File: config.mk
export PLATFORM = ihp-sg13g2
export DESIGN_NAME = input_cmd_scheduler
export DESIGN_NICKNAME = d
export VERILOG_FILES = /design/src/rtl/input_cmd_scheduler.sv
export SDC_FILE = /design/constraint.sdc
export NUM_CORES = 1
export LEC_CHECK = 0
export CAP_MARGIN = 25
export CORE_MARGIN = 17
export CORE_UTILIZATION = 60
export DETAILED_ROUTE_END_ITERATION = 16
export DONT_BUFFER_PORTS = 1
export HOLD_SLACK_MARGIN = 0.08
export MAX_ROUTING_LAYER = Metal4
export PLACE_DENSITY = 0.87
export SLEW_MARGIN = 20
export SYNTH_ARGS = -nofsm -noshare
export SYNTH_HDL_FRONTEND = slang
export SYNTH_SLANG_ARGS = --single-unit
File: constraint.sdc
create_clock -name clk -period 2.18 [get_ports clk]
set_input_delay 0.436 -clock clk [delete_from_list [all_inputs] [get_ports clk]]
set_output_delay 0.436 -clock clk [all_outputs]
set_load 0.03 [all_outputs]
File: src/rtl/input_cmd_scheduler.sv
// Button front end for the tile game: synchronise and debounce the five buttons,
// turn presses and held-direction auto-repeat into commands, and release at most one per frame.
module input_cmd_scheduler #(
    parameter int DEBOUNCE_CYCLES = 50000,
    parameter int CNT_W           = 16,
    parameter int FIFO_DEPTH      = 4,
    parameter int REPEAT_FRAMES   = 15
) (
    input  logic       clk,
    input  logic       rst_n,
    input  logic [4:0] btn_raw,
    input  logic       frame_start,
    output logic       cmd_valid,
    output logic [2:0] cmd_code,
    input  logic       cmd_ready,
    output logic [4:0] btn_level,
    output logic [4:0] fifo_count,
    output logic       overflow,
    output logic [7:0] drop_count
);
    localparam int PTR_W = (FIFO_DEPTH > 1) ? $clog2(FIFO_DEPTH) : 1;
    localparam int REP_W = (REPEAT_FRAMES > 1) ? $clog2(REPEAT_FRAMES + 1) : 1;
    localparam logic [CNT_W-1:0] DEB_LAST = CNT_W'(DEBOUNCE_CYCLES - 1);
    localparam logic [REP_W-1:0] REP_LAST = (REPEAT_FRAMES > 0) ? REP_W'(REPEAT_FRAMES - 1) : '0;
    localparam logic [4:0]       DEPTH    = 5'(FIFO_DEPTH);

    localparam logic [2:0] CMD_NONE   = 3'd0;
    localparam logic [2:0] CMD_UP     = 3'd1;
    localparam logic [2:0] CMD_DOWN   = 3'd2;
    localparam logic [2:0] CMD_LEFT   = 3'd3;
    localparam logic [2:0] CMD_RIGHT  = 3'd4;
    localparam logic [2:0] CMD_SELECT = 3'd5;

    typedef enum logic {S_WAIT, S_ISSUE} state_t;

    logic [4:0]       r_sync1, r_sync2, r_level, r_level_d;
    logic [CNT_W-1:0] r_deb_cnt [5];

    // NOTE: state updates use <= so every flop samples pre-edge values regardless of statement order.
    always_ff @(posedge clk or negedge rst_n) begin
        if (!rst_n) begin
            r_sync1   <= '0;
            r_sync2   <= '0;
            r_level   <= '0;
            r_level_d <= '0;
            for (int i = 0; i < 5; i++) r_deb_cnt[i] <= '0;
        end else begin
            r_sync1   <= btn_raw;
            r_sync2   <= r_sync1;
            r_level_d <= r_level;
            for (int i = 0; i < 5; i++) begin
                if (r_sync2[i] == r_level[i]) begin
                    r_deb_cnt[i] <= '0;
                end else if (r_deb_cnt[i] == DEB_LAST) begin
                    r_level[i]   <= r_sync2[i];
                    r_deb_cnt[i] <= '0;
                end else begin
                    r_deb_cnt[i] <= r_deb_cnt[i] + 1'b1;
                end
            end
        end
    end

    logic [4:0] w_rise;
    logic       w_change;
    logic [2:0] w_press_code, w_held_code, w_push_code;
    logic       w_rep_fire;

    assign w_rise   = r_level & ~r_level_d;
    assign w_change = (r_level != r_level_d);

    // NOTE: defaulting first keeps this block purely combinational (no latch on the no-edge path).
    always_comb begin
        w_press_code = CMD_NONE;
        if      (w_rise[0]) w_press_code = CMD_UP;
        else if (w_rise[2]) w_press_code = CMD_DOWN;
        else if (w_rise[3]) w_press_code = CMD_LEFT;
        else if (w_rise[4]) w_press_code = CMD_RIGHT;
        else if (w_rise[1]) w_press_code = CMD_SELECT;
    end

    always_comb begin
        w_held_code = CMD_NONE;
        if      (r_level[0]) w_held_code = CMD_UP;
        else if (r_level[2]) w_held_code = CMD_DOWN;
        else if (r_level[3]) w_held_code = CMD_LEFT;
        else if (r_level[4]) w_held_code = CMD_RIGHT;
    end

    generate
        if (REPEAT_FRAMES > 0) begin : g_repeat
            logic [REP_W-1:0] r_rep_cnt;

            assign w_rep_fire = !w_change && (w_held_code != CMD_NONE) && frame_start
                                && (r_rep_cnt == REP_LAST);

            always_ff @(posedge clk or negedge rst_n) begin
                if (!rst_n) begin
                    r_rep_cnt <= '0;
                end else if (w_change || w_held_code == CMD_NONE) begin
                    r_rep_cnt <= '0;
                end else if (frame_start) begin
                    r_rep_cnt <= (r_rep_cnt == REP_LAST) ? '0 : r_rep_cnt + 1'b1;
                end
            end
        end else begin : g_no_repeat
            assign w_rep_fire = 1'b0;
        end
    endgenerate

    // A fresh press always wins over a repeat landing in the same cycle.
    assign w_push_code = (w_press_code != CMD_NONE) ? w_press_code
                       : (w_rep_fire ? w_held_code : CMD_NONE);

    logic [2:0]       r_mem [FIFO_DEPTH];
    logic [PTR_W-1:0] r_wptr, r_rptr;
    logic [4:0]       r_count;
    logic             r_overflow, r_valid;
    logic [7:0]       r_drops;
    logic [2:0]       r_code;
    state_t           r_state;
    logic             w_pop, w_full, w_push, w_drop;

    assign w_pop  = r_valid & cmd_ready;
    assign w_full = (r_count == DEPTH);
    assign w_push = (w_push_code != CMD_NONE) & (!w_full | w_pop);
    assign w_drop = (w_push_code != CMD_NONE) & w_full & !w_pop;

    // NOTE: queue storage needs no reset; only the pointers and count define which entries are live.
    always_ff @(posedge clk) begin
        if (w_push) r_mem[r_wptr] <= w_push_code;
    end

    always_ff @(posedge clk or negedge rst_n) begin
        if (!rst_n) begin
            r_wptr     <= '0;
            r_rptr     <= '0;
            r_count    <= '0;
            r_overflow <= 1'b0;
            r_drops    <= '0;
        end else begin
            if (w_push) r_wptr <= r_wptr + 1'b1;
            if (w_pop)  r_rptr <= r_rptr + 1'b1;
            if (w_push && !w_pop)      r_count <= r_count + 1'b1;
            else if (!w_push && w_pop) r_count <= r_count - 1'b1;
            r_overflow <= w_drop;
            if (w_drop && r_drops != 8'hFF) r_drops <= r_drops + 1'b1;
        end
    end

    always_ff @(posedge clk or negedge rst_n) begin
        if (!rst_n) begin
            r_state <= S_WAIT;
            r_valid <= 1'b0;
            r_code  <= CMD_NONE;
        end else begin
            case (r_state)
                S_WAIT: if (frame_start && r_count != 5'd0) begin
                    r_state <= S_ISSUE;
                    r_valid <= 1'b1;
                    r_code  <= r_mem[r_rptr];
                end
                S_ISSUE: if (cmd_ready) begin
                    r_state <= S_WAIT;
                    r_valid <= 1'b0;
                    r_code  <= CMD_NONE;
                end
                default: r_state <= S_WAIT;
            endcase
        end
    end

    assign cmd_valid  = r_valid;
    assign cmd_code   = r_code;
    assign btn_level  = r_level;
    assign fifo_count = r_count;
    assign overflow   = r_overflow;
    assign drop_count = r_drops;

endmodule

# --- Yosys cells after proc, flatten, opt, wreduce, memory -nomap -nowiden ---
# Memories as Yosys holds them, arrays and structs flattened.
# Index checks and enable logic that the tools add are counted.
word_totals:
  output_inout_bits: 23
  reg_bits: 127
  ramBits: 12
  n_memories: 1
  input_bits: 9
memory_table:
  columns: ["name", "words", "word_bits", "rd", "rd_clocked_by_memory_dff", "wr", "line", "text"]
  rows:
  - ["r_mem", 4, 3, 1, 0, 1, "115", "logic [2:0] r_mem [FIFO_DEPTH];"]
op_classes:
  n_bitwise: 13
  reduce_logical: 25
  addsub: 11
  n_mux: 37
  n_eq_ne: 16
op_table:
  columns: ["op", "count"]
  rows:
  - ["two-way mux 16 bit", 10]
  - ["adder 16 x 1 -> 16 bit (second input constant)", 5]
  - ["equality test 16 bit (second input constant)", 5]
  - ["two-way mux 3 bit", 13]
  - ["two-way mux 4 bit", 3]
  - ["AND reduction 2 bit", 6]
  - ["two-way mux 5 bit", 2]
  - ["nonzero test 3 bit", 3]
  - ["adder 8 x 1 -> 8 bit (second input constant)", 1]
  - ["inequality test 8 bit (second input constant)", 1]
  - ["logical AND 1 bit", 7]
  - ["two-way mux 1 bit", 6]
  - ["NOT 1 bit", 6]
  - ["case mux 3 bit (2 select lines)", 1]
  - ["adder 5 x 1 -> 5 bit (second input constant)", 1]
  - ["bitwise AND 5 bit", 1]
  - ["equality test 1 bit", 5]
  - ["equality test 5 x 3 -> 1 bit (second input constant)", 1]
  - ["inequality test 5 bit", 1]
  - ["NOT 5 bit", 1]
  - ["nonzero test 5 bit", 1]
  - ["subtractor 5 x 1 -> 5 bit (second input constant)", 1]
  - ["adder 2 x 1 -> 2 bit (second input constant)", 2]
  - ["adder 4 x 1 -> 4 bit (second input constant)", 1]
  - ["9 further kinds", 18]

# --- Longest topological paths before layout ---
# Gate-level depths: netlist of the first run.
depth:
  ltp_word: 16
  ltp_mapped: 11
  mapped_depth_nobuf: 7

# --- Worst setup path after synthesis of the first run ---
# No wires, ideal clock.
synth_path:
  path_type: "reg-to-reg"
  start: "register r_level[0] (netlist: btn_level[0])"
  end: "memory r_mem[2][1]"
  n_path_buf: 3
  slack_ps: 570
  arrival_ps: 1487
  setup_ps: 122
  synth_period_minus_slack_ps: 1610
  t_required_ps: 2058
  stages_incl_launch_ff: 11
  path_cell_list: "dfrbpq_1 buf_16 xor2_1 a221oi_1 nand4_1 a22oi_1 buf_2 nor3_2 buf_8 nor4_2 mux2_1"
synth_via:
  elab_chain_len: 11
synth_rtl:
  columns: ["element", "line", "text"]
  rows:
  - ["from (decl)", "36", "logic [4:0] r_sync1, r_sync2, r_level, r_level_d;"]
  - ["from (signal, indexed assignment)", "55", "r_level[i] <= r_sync2[i];"]
  - ["inequality test 5 bit / two-way mux 3 bit (equally long branches)", "70, 84", null]
  - ["zero test 1 bit / nonzero test 3 bit (equally long branches)", "94", "assign w_rep_fire = !w_change && (w_held_code != CMD_NONE) && frame_start"]
  - ["logical AND 1 bit (2 in a row)", "94", null]
  - ["logical AND 1 bit", "95", "&& (r_rep_cnt == REP_LAST);"]
  - ["two-way mux 3 bit", "113", ": (w_rep_fire ? w_held_code : CMD_NONE);"]
  - ["two-way mux 3 bit *", "112", "assign w_push_code = (w_press_code != CMD_NONE) ? w_press_code"]
  - ["nonzero test 3 bit", "126", "assign w_push = (w_push_code != CMD_NONE) & (!w_full | w_pop);"]
  - ["bitwise AND 1 bit", "126", null]
  - ["two-way mux 1 bit", "131", "if (w_push) r_mem[r_wptr] <= w_push_code;"]
  - ["two-way mux 1 bit (implied by the code)", "131", null]
  - ["to (decl)", "115", null]
# Every way passes the cells marked *; elsewhere a longest branch is shown, timed or not.

# --- Worst setup path after layout of the first run ---
layout_path:
  start: "register r_level[4] (netlist: btn_level[4])"
  end: "register r_drops[5] (netlist: drop_count[5])"
layout_via:
  elab_chain_len: 14
layout_rtl:
  columns: ["element", "line", "text"]
  rows:
  - ["two-way mux 3 bit", "87", "else if (r_level[4]) w_held_code = CMD_RIGHT;"]
  - ["two-way mux 3 bit", "86", "else if (r_level[3]) w_held_code = CMD_LEFT;"]
  - ["two-way mux 3 bit", "85", "else if (r_level[2]) w_held_code = CMD_DOWN;"]
  - ["two-way mux 3 bit", "84", "if (r_level[0]) w_held_code = CMD_UP;"]
  - ["nonzero test 3 bit", "94", null]
  - ["logical AND 1 bit (2 in a row)", "94", null]
  - ["logical AND 1 bit", "95", null]
  - ["two-way mux 3 bit", "113", null]
  - ["two-way mux 3 bit *", "112", null]
  - ["nonzero test 3 bit *", "127", "assign w_drop = (w_push_code != CMD_NONE) & w_full & !w_pop;"]
  - ["bitwise AND 1 bit * (2 in a row)", "127", null]
  - ["logical AND 1 bit *", "147", "if (w_drop && r_drops != 8'hFF) r_drops <= r_drops + 1'b1;"]
  - ["to (signal assigned)", "147", null]
  - ["to (decl)", "119", "logic [7:0] r_drops;"]
# Marks and branches as above.
# A chain may end at the register's enable or synchronous reset.

==> impl_results.md, run 1 <==
* Unique masters post-synth at 38
* Pwr dens at about 540 nW/um^2
* Total CTS buffers at 49
* CP dominant cell by count: buf_1
* First-pass DRT Iterations at 4
* CP Capture Type: flip-flop
* Area Growth Syn to Fin at 12.65%
* Postcts setup bufs at 0
* Final Cycle Share at about nine tenths
* Initial antenna violation count at 0
* Share of cells above drive strength 1 at between 10% and 20%
* Metal2 wire length at ~9800 microns
* Routability congestion estimate at approximately 0.6
* Drt drc at 0
* Synth area leaders: dfrbpq_1, xor2_1, nor2_1
* Logic pwr share at 4.3%
* CP arrival at between 2 and 2.5 ns
* Layout Skew at 0.01142 ns
* Violated checks: max-fanout violations
* Antenna-violating nets left at 0
* Cell taking the most area after synthesis: dfrbpq_1
* Die footprint at slightly above 30000 sq um
* #FFs+latches synth at 139
* Crit path cell chain: buf_1, nor4_1, nor2_1, nand4_1, a22oi_1, nor3_2, buf_1, nor3_1, mux2_1
* Mapped Cells at just over 600
* CTS resizes at 0
* Slew @ Worst Pin at between 0.4 and 0.5 ns
* Slew headroom at 83.98%
* Row count at 36
* WP data required at about 2.4 ns
* DR iter-0 viols at between 200 and 300
* Core ar. at 19070 sq um
* Sw Share at 17.21%
* Clock transition at path regs at about 0.02 ns
* FF/Latch Area at 6809 sq um
* Most frequent cell after synthesis: dfrbpq_1
* Pin count of the biggest net entering global routing at about 130
* Clock buffer depth at 3
* Tot Pwr at around 7.2 mW
* Clock latency on the worst-skew pair at about 0.37 ns
* Global-route wire length before repair at around 28000 microns
* Clock tree sinks at ~140
* Clock power frac at 43.3%
* Unrepaired setup endpoints after global routing: no
* Slowest-stage cell, CP: a22oi_1
* Syn Area/Cell at around 20 sq um
* CTS tree: built
* YS warnings at 1
* CP max stage delay at between 0.2 and 0.3 ns
* P_leak at roughly 460 nW
* Via-to-Cell Ratio at 6.429
* Fin crit period at roughly 1.9 ns
* DP Cell Count at 605
* Footprint of the multi-input gates at 4679 sq um
* Sequential share of power at 52.4%
* Tapcells at 0
* Max frequency at between 500 and 600 MHz
* VDD IR-drop max at roughly 3.3 mV
* Pins over their fanout limit at 1
* Fin nets at roughly 670
* Outcome: finished, violations left
* Die height at approximately 170 microns
* Top-area cell type share of the netlist area at between 50% and 60%
* Max-cap violations at 0
* WS Path Type: reg2reg
* Avg WL per Cell at 25.30 microns
* Die width at 174.9 microns
* Placed instance area at 11780 sq um
* Sequential-to-total area share from yosys stat at 57.19%
* Sw Pwr at about 1.2 mW
* Final Hold Viols at 0
* Final setup vio count at 0
* Vias in the first global route at approximately 4.4k
* CP Max Fanout at 8
* Commonest cells post-synth: dfrbpq_1, nor2_1, xor2_1
* Cell area after layout at about 13000 sq um
* Total number of vias at roughly 4.3k
* DR WL Metal3 at approximately 6700 microns
* Filler cells at 763
* GRT Total Usage at a little over a tenth
* Mapped cell area at between 10000 and 15000 sq um
* WHS at between 0.1 and 0.15 ns
* Setup TNS at 0 ns
* Port buffer count at 0
* Int Pwr at a little under 6 mW
* H-tree levels at 5
* Finished Layout Cells at between 600 and 700
* Metal4 Wirelength at 415 microns
* N_diodes at 0
* Top FF cell, synth: dfrbpq_1
* Startpoint Class: flip-flop
* Num ports at 32
* Detailed-placement wirelength estimate at between 10000 and 15000 microns
* Hold WC Path Type: in2reg
* Root Buffer: buf_8
* Initial Utilization at between 60% and 70%
* Total grt overflow at 0
* Final wirelength at 16930 microns
* Slew Limit Fails at 0
routing by layer:
layer	GRT usage [%]	part of all wire, %	vias to the layer above
Metal4	0.08846	2.5	0
Metal5	-	0	-
Metal2	21.73	58	1972
Metal1	-	-	2253
Metal3	10.43	39	76
power groups by stage:
stage	Clock, mW	Sequential [mW]	Combinational [mW]
3_5_place_dp	0	3.80	0.294
3_3_place_gp	0	3.79	0.280
2_1_floorplan	0	3.76	0.262
5_1_grt	3.28	3.78	0.336
6_report	3.11	3.77	0.306
4_1_cts	3.14	3.77	0.301
cell type report:
cell class / instances / share of cell area, %
clock buffer: 49 / 11.21
sequential: 139 / 50.77
timing repair buffer: 21 / 1.407
clock inverter: 11 / 0.4464
tie: 12 / 0.6494
multi-input combinational: 424 / 34.89
inverter: 13 / 0.6223
through the flow:
step,utilization [%],setup WS (ns)
6_report,70.32,0.2461
5_1_grt,70.32,0.1181
4_1_cts,69.98,0.2537
3_5_place_dp,61.78,0.2535
3_3_place_gp,61.78,0.3355
2_1_floorplan,-,0.5704
critical path: cells and delay by family (launching register included):
kind	cells	cell delay [ns]
buf+inv	2	0.43
compound gates	1	0.27
mux	1	0.21
flops	1	0.24
simple gates	5	0.67
cell usage in the layout (no fill, tap or decap), drive strengths merged, types with 3 or more instances in the layout:
master,netlist,layout
dfrbpq,139,139
nor2,95,95
buf,30,66
xor2,56,56
nand2,52,52
xnor2,40,40
nand3,30,30
inv,13,24
mux2,23,23
nor3,20,20
nand4,17,17
nand2b,16,16
nor4,16,16
tiehi,1,12
o21ai,11,11
and4,10,10
and2,7,7
nor2b,6,6
a21oi,6,6
and3,5,5
dlygate4sd3,0,4
or2,3,3
mux4,3,3
path summary, 6_finish.rpt:
check,startpoint,slack (ns),depth (start not counted),to
worst max register to register,btn_level[4]$_DFFE_PN0P_,0.25,9,drop_count[5]$_DFFE_PN0P_
worst min register to register,r_sync1[3]$_DFF_PN0_,0.19,0,r_sync2[3]$_DFF_PN0_
worst max-delay path,btn_level[4]$_DFFE_PN0P_,0.25,9,drop_count[5]$_DFFE_PN0P_
worst min-delay path,btn_raw[4],0.10,0,r_sync1[4]$_DFF_PN0_
max in group asynchronous,rst_n,1.92,0,r_state$_DFF_PN0_
min in group asynchronous,rst_n,0.19,0,r_deb_cnt[11]$_DFF_PN0_
logic make-up (layout without fill, tap and decap cells):
family | after synthesis | count (layout) | share of synthesized area [%]
compound gates | 22 | 22 | 1.859
flops | 139 | 139 | 57.19
simple gates | 280 | 280 | 21.18
buf+inv | 43 | 94 | 3.444
xor+xnor | 96 | 96 | 11.70
other cells | 1 | 12 | 0.06096
mux | 26 | 26 | 4.557
flip-flops by register name, summed over array words and instances (netlist names), 2 cells and up:
register and cells:
r_wptr 2, btn_level 5, r_sync2 5, fifo_count 5, r_deb_cnt 80, drop_count 8
r_sync1 5, r_rptr 2, r_level_d 5, r_mem 12, cmd_code 3, g_repeat.r_rep_cnt 4
timing repair:
item / in CTS / in global routing
hold endpoints to repair: 0 / 4
endpoints found under the setup margin: 0 / 0
hold buffers: 0 / 4
No activity file was read; power rests on OpenSTA's default activity.
==> inputs of run 2 (changes only) <==
--- a/config.mk
+++ b/config.mk
@@ -12,7 +12,7 @@
 export DONT_BUFFER_PORTS = 1
 export HOLD_SLACK_MARGIN = 0.08
 export MAX_ROUTING_LAYER = Metal4
-export PLACE_DENSITY = 0.87
+export PLACE_DENSITY = 0.8
 export SLEW_MARGIN = 20
 export SYNTH_ARGS = -nofsm -noshare
 export SYNTH_HDL_FRONTEND = slang
==> run 2 against run 1 <==
Against the previous run:
- the run still ends with max-fanout violations unresolved
- combinational power shrank 3%
- hold slack lost 0.0013 ns
- die area unchanged
- maximum frequency up 2.5%
==> impl_results.md, run 2 (synthesis results as in run 1) <==
* Outcome: finished, violations left
* Violated checks: max-fanout violations
* Filler cells at 804 (+5.4%)
* N_diodes at 0 (unchanged)
* Core ar. at 19070 sq um (unchanged)
* Slew Limit Fails at 0 (unchanged)
* H-tree levels at 5 (unchanged)
* Total number of vias at 4245 (-1.3%)
* Routability congestion estimate at 0.5697 (-3.2%)
* Area Growth Syn to Fin at 12.45%
* Antenna-violating nets left at 0 (unchanged)
* Slew @ Worst Pin at 0.4185 ns (+0.01682 ns)
* Crit path launch: btn_level[4]$_DFFE_PN0P_
* Initial Utilization at 62.42% (unchanged)
* Cell area after layout at 13390 sq um (-0.18%)
* Startpoint Class: flip-flop
* CP max stage delay at 0.25 ns (-0.02 ns)
* Row count at 36 (unchanged)
* Worst r2r src: btn_level[4]$_DFFE_PN0P_
* Global-route wire length before repair at 27710 microns (-1.1%)
* Unrepaired setup endpoints after global routing: no
* R2r setup slk at 0.29 ns (+0.05 ns)
* Pin count of the biggest net entering global routing at 128 (unchanged)
* Final wirelength at 16170 microns (-4.5%)
* VDD IR-drop max at 6.157 mV (+86%)
* Layout Skew at 0.01054 ns (-0.0008871 ns)
* Clock tree sinks at 139 (unchanged)
* Setup TNS at 0 ns (unchanged)
* Final Hold Viols at 0 (unchanged)
* DR WL Metal3 at 6435 microns (-3.5%)
* Max frequency at 529.8 MHz (+2.5%)
* Fin nets at 667 (-0.30%)
* Num ports at 32 (unchanged)
* Die height at 174.9 microns (unchanged)
* Total grt overflow at 0 (unchanged)
* Placed instance area at 11780 sq um (about the same)
* Metal4 Wirelength at 296 microns (-29%)
* Most common cell after layout, fill and taps aside: dfrbpq_1
* Clock latency on the worst-skew pair at 0.37 ns (about the same)
* Reg2reg end: drop_count[5]$_DFFE_PN0P_
* Finished Layout Cells at 667 (-0.30%)
* Detailed-placement wirelength estimate at 10460 microns (-3.6%)
* Biggest register: r_deb_cnt
* DR iter-0 viols at 289 (+2.8%)
* WHS at 0.1023 ns (-0.001273 ns)
* Cells on worst reg2reg path at 9 (unchanged)
* Bufs and invs on worst path at 2 (unchanged)
* CTS tree: built
* Avg WL per Cell at 24.24 microns (-4.2%)
* Crit path max-delay family: simple AND/OR/NAND/NOR gates
* GRT Total Usage at 10.41% (-0.31 points)
* Worst Setup Slack, final at 0.2925 ns (+0.04639 ns)
* Hold_sp: btn_raw[0]
* Fin crit period at 1.888 ns (-0.04639 ns)
* Final setup vio count at 0 (unchanged)
* CP arrival at 2.13 ns (-0.05 ns)
* Hold WC Path Type: in2reg
* Via-to-Cell Ratio at 6.364 (-1.0%)
* CP dominant cell by count: buf_1
* WP data required at 2.42 ns (about the same)
* Slowest-stage cell, CP: dfrbpq_1
* Max-cap violations at 0 (unchanged)
* Hold Path Cell Cnt at 0 (unchanged)
* Max FFs per register at 80 (unchanged)
* Postcts setup bufs at 0 (unchanged)
* Root Buffer: buf_8
* Commonest cells after routing, fill and taps aside: dfrbpq_1, nor2_1, xor2_1
* Metal2 wire length at 9434 microns (-4.2%)
* Drt drc at 0 (unchanged)
* Share of cells above drive strength 1 at 10.34% (+0.031 points)
* Pins over their fanout limit at 1 (unchanged)
* Clock buffer depth at 3 (unchanged)
* Slew headroom at 83.31% (-0.67 points)
* Clock transition at path regs at 0.02 ns (about the same)
* DP Cell Count at 604 (-0.17%)
* CP Capture Type: flip-flop
* CP Max Fanout at 8 (unchanged)
* Total CTS buffers at 49 (unchanged)
* WS Path Type: reg2reg
* First-pass DRT Iterations at 4 (unchanged)
* Hold EP: r_sync1[0]$_DFF_PN0_
* Crit. path cell count at 9 (unchanged)
* Dpl ws at 0.3051 ns (+0.05166 ns)
* Crit path cell chain: buf_1, nor4_1, nor2_1, nand4_1, a22oi_1, nor3_2, buf_1, nor3_1, mux2_1
* Pwr dens at 533.4 nW/um^2 (-0.49%)
* Initial antenna violation count at 0 (unchanged)
* Tapcells at 0 (unchanged)
* Port buffer count at 0 (unchanged)
* Final Cycle Share at 86.58% (-2.1 points)
* Die footprint at 30580 sq um (unchanged)
* P_leak at 451.3 nW (-1.8%)
* Vias in the first global route at 4514 (+2.7%)
* Die width at 174.9 microns (unchanged)
run 2: cell types whose count changed in the layout (fill, tap and decap cells not counted):
cell | before | now
dlygate4sd3_1 | 4 | 3
buf_1 | 17 | 16
run 2: area by class of cell:
cell class / instances / area [sq um] / area share [%]
Sequential cell: 139 / 6809 / 50.86
Multi-Input combinational cell: 424 / 4679 / 34.95
Clock buffer: 49 / 1504 / 11.23
Timing Repair Buffer: 19 / 165.1 / 1.233
Tie cell: 12 / 87.09 / 0.6505
Inverter: 13 / 83.46 / 0.6234
Clock inverter: 11 / 59.88 / 0.4472
run 2: power by group:
part           switching [mW]  internal [mW]
sequential              0.166           3.60
clock                   0.892           2.19
combinational           0.133          0.164
total                    1.19           5.95
run 2: what timing repair did:
item / 4_1_cts / 5_1_grt
hold endpoints to repair: 2 / 1
resized for setup: 0 / 0
hold buffers: 2 / 1
endpoints found under the setup margin: 0 / 0
run 2: worst max path at each step:
| stage | end | slack [ns] |
|---|---|---|
| after floorplan | r_mem[2][1]$_DFFE_PP_ | 0.57 |
| after global placement | drop_count[5]$_DFFE_PN0P_ | 0.35 |
| after detailed placement | drop_count[5]$_DFFE_PN0P_ | 0.31 |
| after CTS | drop_count[5]$_DFFE_PN0P_ | 0.28 |
| after global routing | drop_count[3]$_DFFE_PN0P_ | 0.12 |
| final | drop_count[5]$_DFFE_PN0P_ | 0.29 |
run 2: routing by layer:
| metal | vias up | track usage [%] | share of wire, % |
|---|---|---|---|
| Metal1 | 2251 | - | - |
| Metal2 | 1942 | 20.60 | 58 |
| Metal3 | 52 | 10.54 | 40 |
| Metal4 | 0 | 0.05897 | 1.8 |
| Metal5 | - | - | 0 |
run 2: stage by stage:
| step | total power, mW | util, % |
|---|---|---|
| final | 7.141 | 70.20 |
| after global routing | 7.358 | 70.20 |
| after CTS | 7.175 | 70.11 |
| after detailed placement | 4.087 | 61.74 |
| after global placement | 4.069 | 61.74 |
| after floorplan | 4.022 | - |
run 2: worst register-to-register path, stage delays in order (launching register included):
cell and delay [ns]:
dfrbpq_1 0.25, buf_1 0.25, nor4_1 0.09, nor2_1 0.10, nand4_1 0.13, a22oi_1 0.25, nor3_2 0.16, buf_1 0.20
nor3_1 0.16, mux2_1 0.19
==> inputs of run 3 (changes only) <==
--- a/config.mk
+++ b/config.mk
@@ -7,12 +7,12 @@
 export LEC_CHECK = 0
 export CAP_MARGIN = 25
 export CORE_MARGIN = 17
-export CORE_UTILIZATION = 60
+export CORE_UTILIZATION = 45
 export DETAILED_ROUTE_END_ITERATION = 16
 export DONT_BUFFER_PORTS = 1
 export HOLD_SLACK_MARGIN = 0.08
 export MAX_ROUTING_LAYER = Metal4
-export PLACE_DENSITY = 0.8
+export PLACE_DENSITY = 0.62
 export SLEW_MARGIN = 20
 export SYNTH_ARGS = -nofsm -noshare
 export SYNTH_HDL_FRONTEND = slang
==> run 3 against run 2 <==
Against the previous run:
- the run still ends with max-fanout violations unresolved
- sequential power hardly changed
- count of clock-buffer cells in the layout stayed put
- sequential share of layout area is 0.16 points lower
- first-iteration DRC count is 35% lower
- global-route usage is 2.3 points lower
- largest power group unchanged
==> impl_results.md, run 3 (synthesis results as in run 1) <==
* Tapcells at 0 (unchanged)
* Clock latency on the worst-skew pair at 0.37 ns (about the same)
* N_diodes at 0 (unchanged)
* Setup TNS at 0 ns (unchanged)
* Outcome: finished, violations left
* Crit path cell chain: inv_8, a221oi_1, nand4_1, o21ai_1, nor3_2, buf_1, nor3_1, mux2_1
* Num ports at 32 (unchanged)
* Unrepaired setup endpoints after global routing: no
* Clock buffer depth at 3 (unchanged)
* Final setup vio count at 0 (unchanged)
* Avg WL per Cell at 23.72 microns (-2.1%)
* Crit. path cell count at 8 (-1)
* Commonest cells after routing, fill and taps aside: dfrbpq_1, nor2_1, xor2_1
* Dpl ws at 0.3452 ns (+0.04008 ns)
* DR WL Metal3 at 6794 microns (+5.6%)
* Cells on worst reg2reg path at 8 (-1)
* Layout Skew at 0.006206 ns (-0.004329 ns)
* Routability congestion estimate at 0.5814 (+2.1%)
* VDD IR-drop max at 6.720 mV (+9.1%)
* Max-cap violations at 0 (unchanged)
* Bufs and invs on worst path at 2 (unchanged)
* WS Path Type: reg2reg
* Core ar. at 25760 sq um (+35%)
* Slowest-stage cell, CP: a221oi_1
* Antenna-violating nets left at 0 (unchanged)
* Global-route wire length before repair at 27020 microns (-2.5%)
* Tot Pwr at 7.153 mW (+0.17%)
* Final Hold Viols at 0 (unchanged)
* Die footprint at 38680 sq um (+26%)
* Clock transition at path regs at 0.03 ns (about the same)
* Max frequency at 569.4 MHz (+7.5%)
* Startpoint Class: flip-flop
* CP Max Fanout at 8 (unchanged)
* Final wirelength at 15890 microns (-1.7%)
* Hold WC Path Type: in2reg
* Crit path max-delay family: simple AND/OR/NAND/NOR gates
* Biggest register: r_deb_cnt
* Total number of vias at 4136 (-2.6%)
* Pins over their fanout limit at 1 (unchanged)
* CTS tree: built
* WP data required at 2.43 ns (about the same)
* CP max stage delay at 0.30 ns (+0.05 ns)
* Hold Buf Count CTS at 5 (+3)
* Root Buffer: buf_8
* Initial antenna violation count at 0 (unchanged)
* CP arrival at 2.00 ns (-0.13 ns)
* Fin crit period at 1.756 ns (-0.1312 ns)
* Most common cell after layout, fill and taps aside: dfrbpq_1
* Pin count of the biggest net entering global routing at 128 (unchanged)
* Slew @ Worst Pin at 0.4095 ns (-0.008979 ns)
* CP Capture Type: flip-flop
* Detailed-placement wirelength estimate at 10470 microns (about the same)
* CTS resizes at 0 (unchanged)
* Total grt overflow at 0 (unchanged)
* P_leak at 860.6 nW (+91%)
* Postcts setup bufs at 0 (unchanged)
* Total CTS buffers at 49 (unchanged)
* DR iter-0 viols at 187 (-35%)
* H-tree levels at 5 (unchanged)
* Metal4 Wirelength at 263 microns (-11%)
* Port buffer count at 0 (unchanged)
* Fin nets at 670 (+0.45%)
* Max FFs per register at 80 (unchanged)
* Final Cycle Share at 80.57% (-6.0 points)
* Metal2 wire length at 8834 microns (-6.4%)
* Pwr dens at 532.6 nW/um^2 (-0.14%)
* Die height at 196.7 microns (+12%)
* Share of cells above drive strength 1 at 10.45% (+0.10 points)
* First-pass DRT Iterations at 4 (unchanged)
* Row count at 42 (+17%)
* Hold Path Cell Cnt at 1 (+1)
* Worst Setup Slack, final at 0.4237 ns (+0.1312 ns)
* Clock tree sinks at 139 (unchanged)
* Slew headroom at 83.67% (+0.36 points)
* Initial Utilization at 46.22% (-16 points)
* Violated checks: max-fanout violations
* Area Growth Syn to Fin at 12.80%
* Via-to-Cell Ratio at 6.173 (-3.0%)
* R2r setup slk at 0.42 ns (+0.13 ns)
* Die width at 196.7 microns (+12%)
* Vias in the first global route at 4440 (-1.6%)
* Slew Limit Fails at 0 (unchanged)
* Drt drc at 0 (unchanged)
* GRT Total Usage at 8.078% (-2.3 points)
## run 3: changes by cell type in the layout (fill, tap and decap cells not counted), sizes merged
cell | previous run | this run
buf | 65 | 66
dlygate4sd3 | 3 | 5
## run 3: final cells by class
| class | count | area, sq um |
|---|---|---|
| tie cells | 12 | 87.09 |
| clock inverters | 11 | 59.88 |
| inverters | 13 | 83.46 |
| clock buffers | 49 | 1504 |
| fillers | 1367 | 12330 |
| repair buffers | 22 | 206.8 |
| flip-flops and latches | 139 | 6809 |
| multi-input cells | 424 | 4679 |
## run 3: metal layers
layer	global-route usage, %	part of all wire, %	vias to the layer above
Metal1	-	-	2249
Metal2	14.93	56	1835
Metal3	9.029	43	52
Metal4	0	1.7	0
Metal5	-	0	-
## run 3: power breakdown
part	total, mW	internal [mW]	switching (mW)
combinational	0.299	0.166	0.133
sequential	3.77	3.60	0.168
clock	3.09	2.19	0.899
total	7.15	5.95	1.20
## run 3: worst reg2reg max path: cells and delay by family (launching register included)
family	cells	stage delay, ns
AND/OR/NAND/NOR	3	0.49
flip-flops	1	0.25
AO/OA/AOI/OAI	2	0.47
buffers and inverters	2	0.23
multiplexers	1	0.19
## run 3: final timing paths
check | startpoint | to
max in group asynchronous | rst_n | r_deb_cnt[61]$_DFF_PN0_
worst min register to register | r_sync1[4]$_DFF_PN0_ | r_sync2[4]$_DFF_PN0_
worst max-delay path | btn_level[4]$_DFFE_PN0P_ | drop_count[5]$_DFFE_PN0P_
worst max register to register | btn_level[4]$_DFFE_PN0P_ | drop_count[5]$_DFFE_PN0P_
min in group asynchronous | rst_n | r_deb_cnt[0]$_DFF_PN0_
worst min-delay path | cmd_ready | cmd_valid$_DFFE_PN0P_
## run 3: stage by stage
step	std cells	utilization (%)	hold WS, ns	area, sq um
2_1_floorplan	618	-	0.1836	11990
6_report	670	52.14	0.1529	13430
3_3_place_gp	605	45.75	0.1860	11780
4_1_cts	670	52.14	0.1305	13430
5_1_grt	670	52.14	0.1306	13430
3_5_place_dp	605	45.75	0.1868	11780
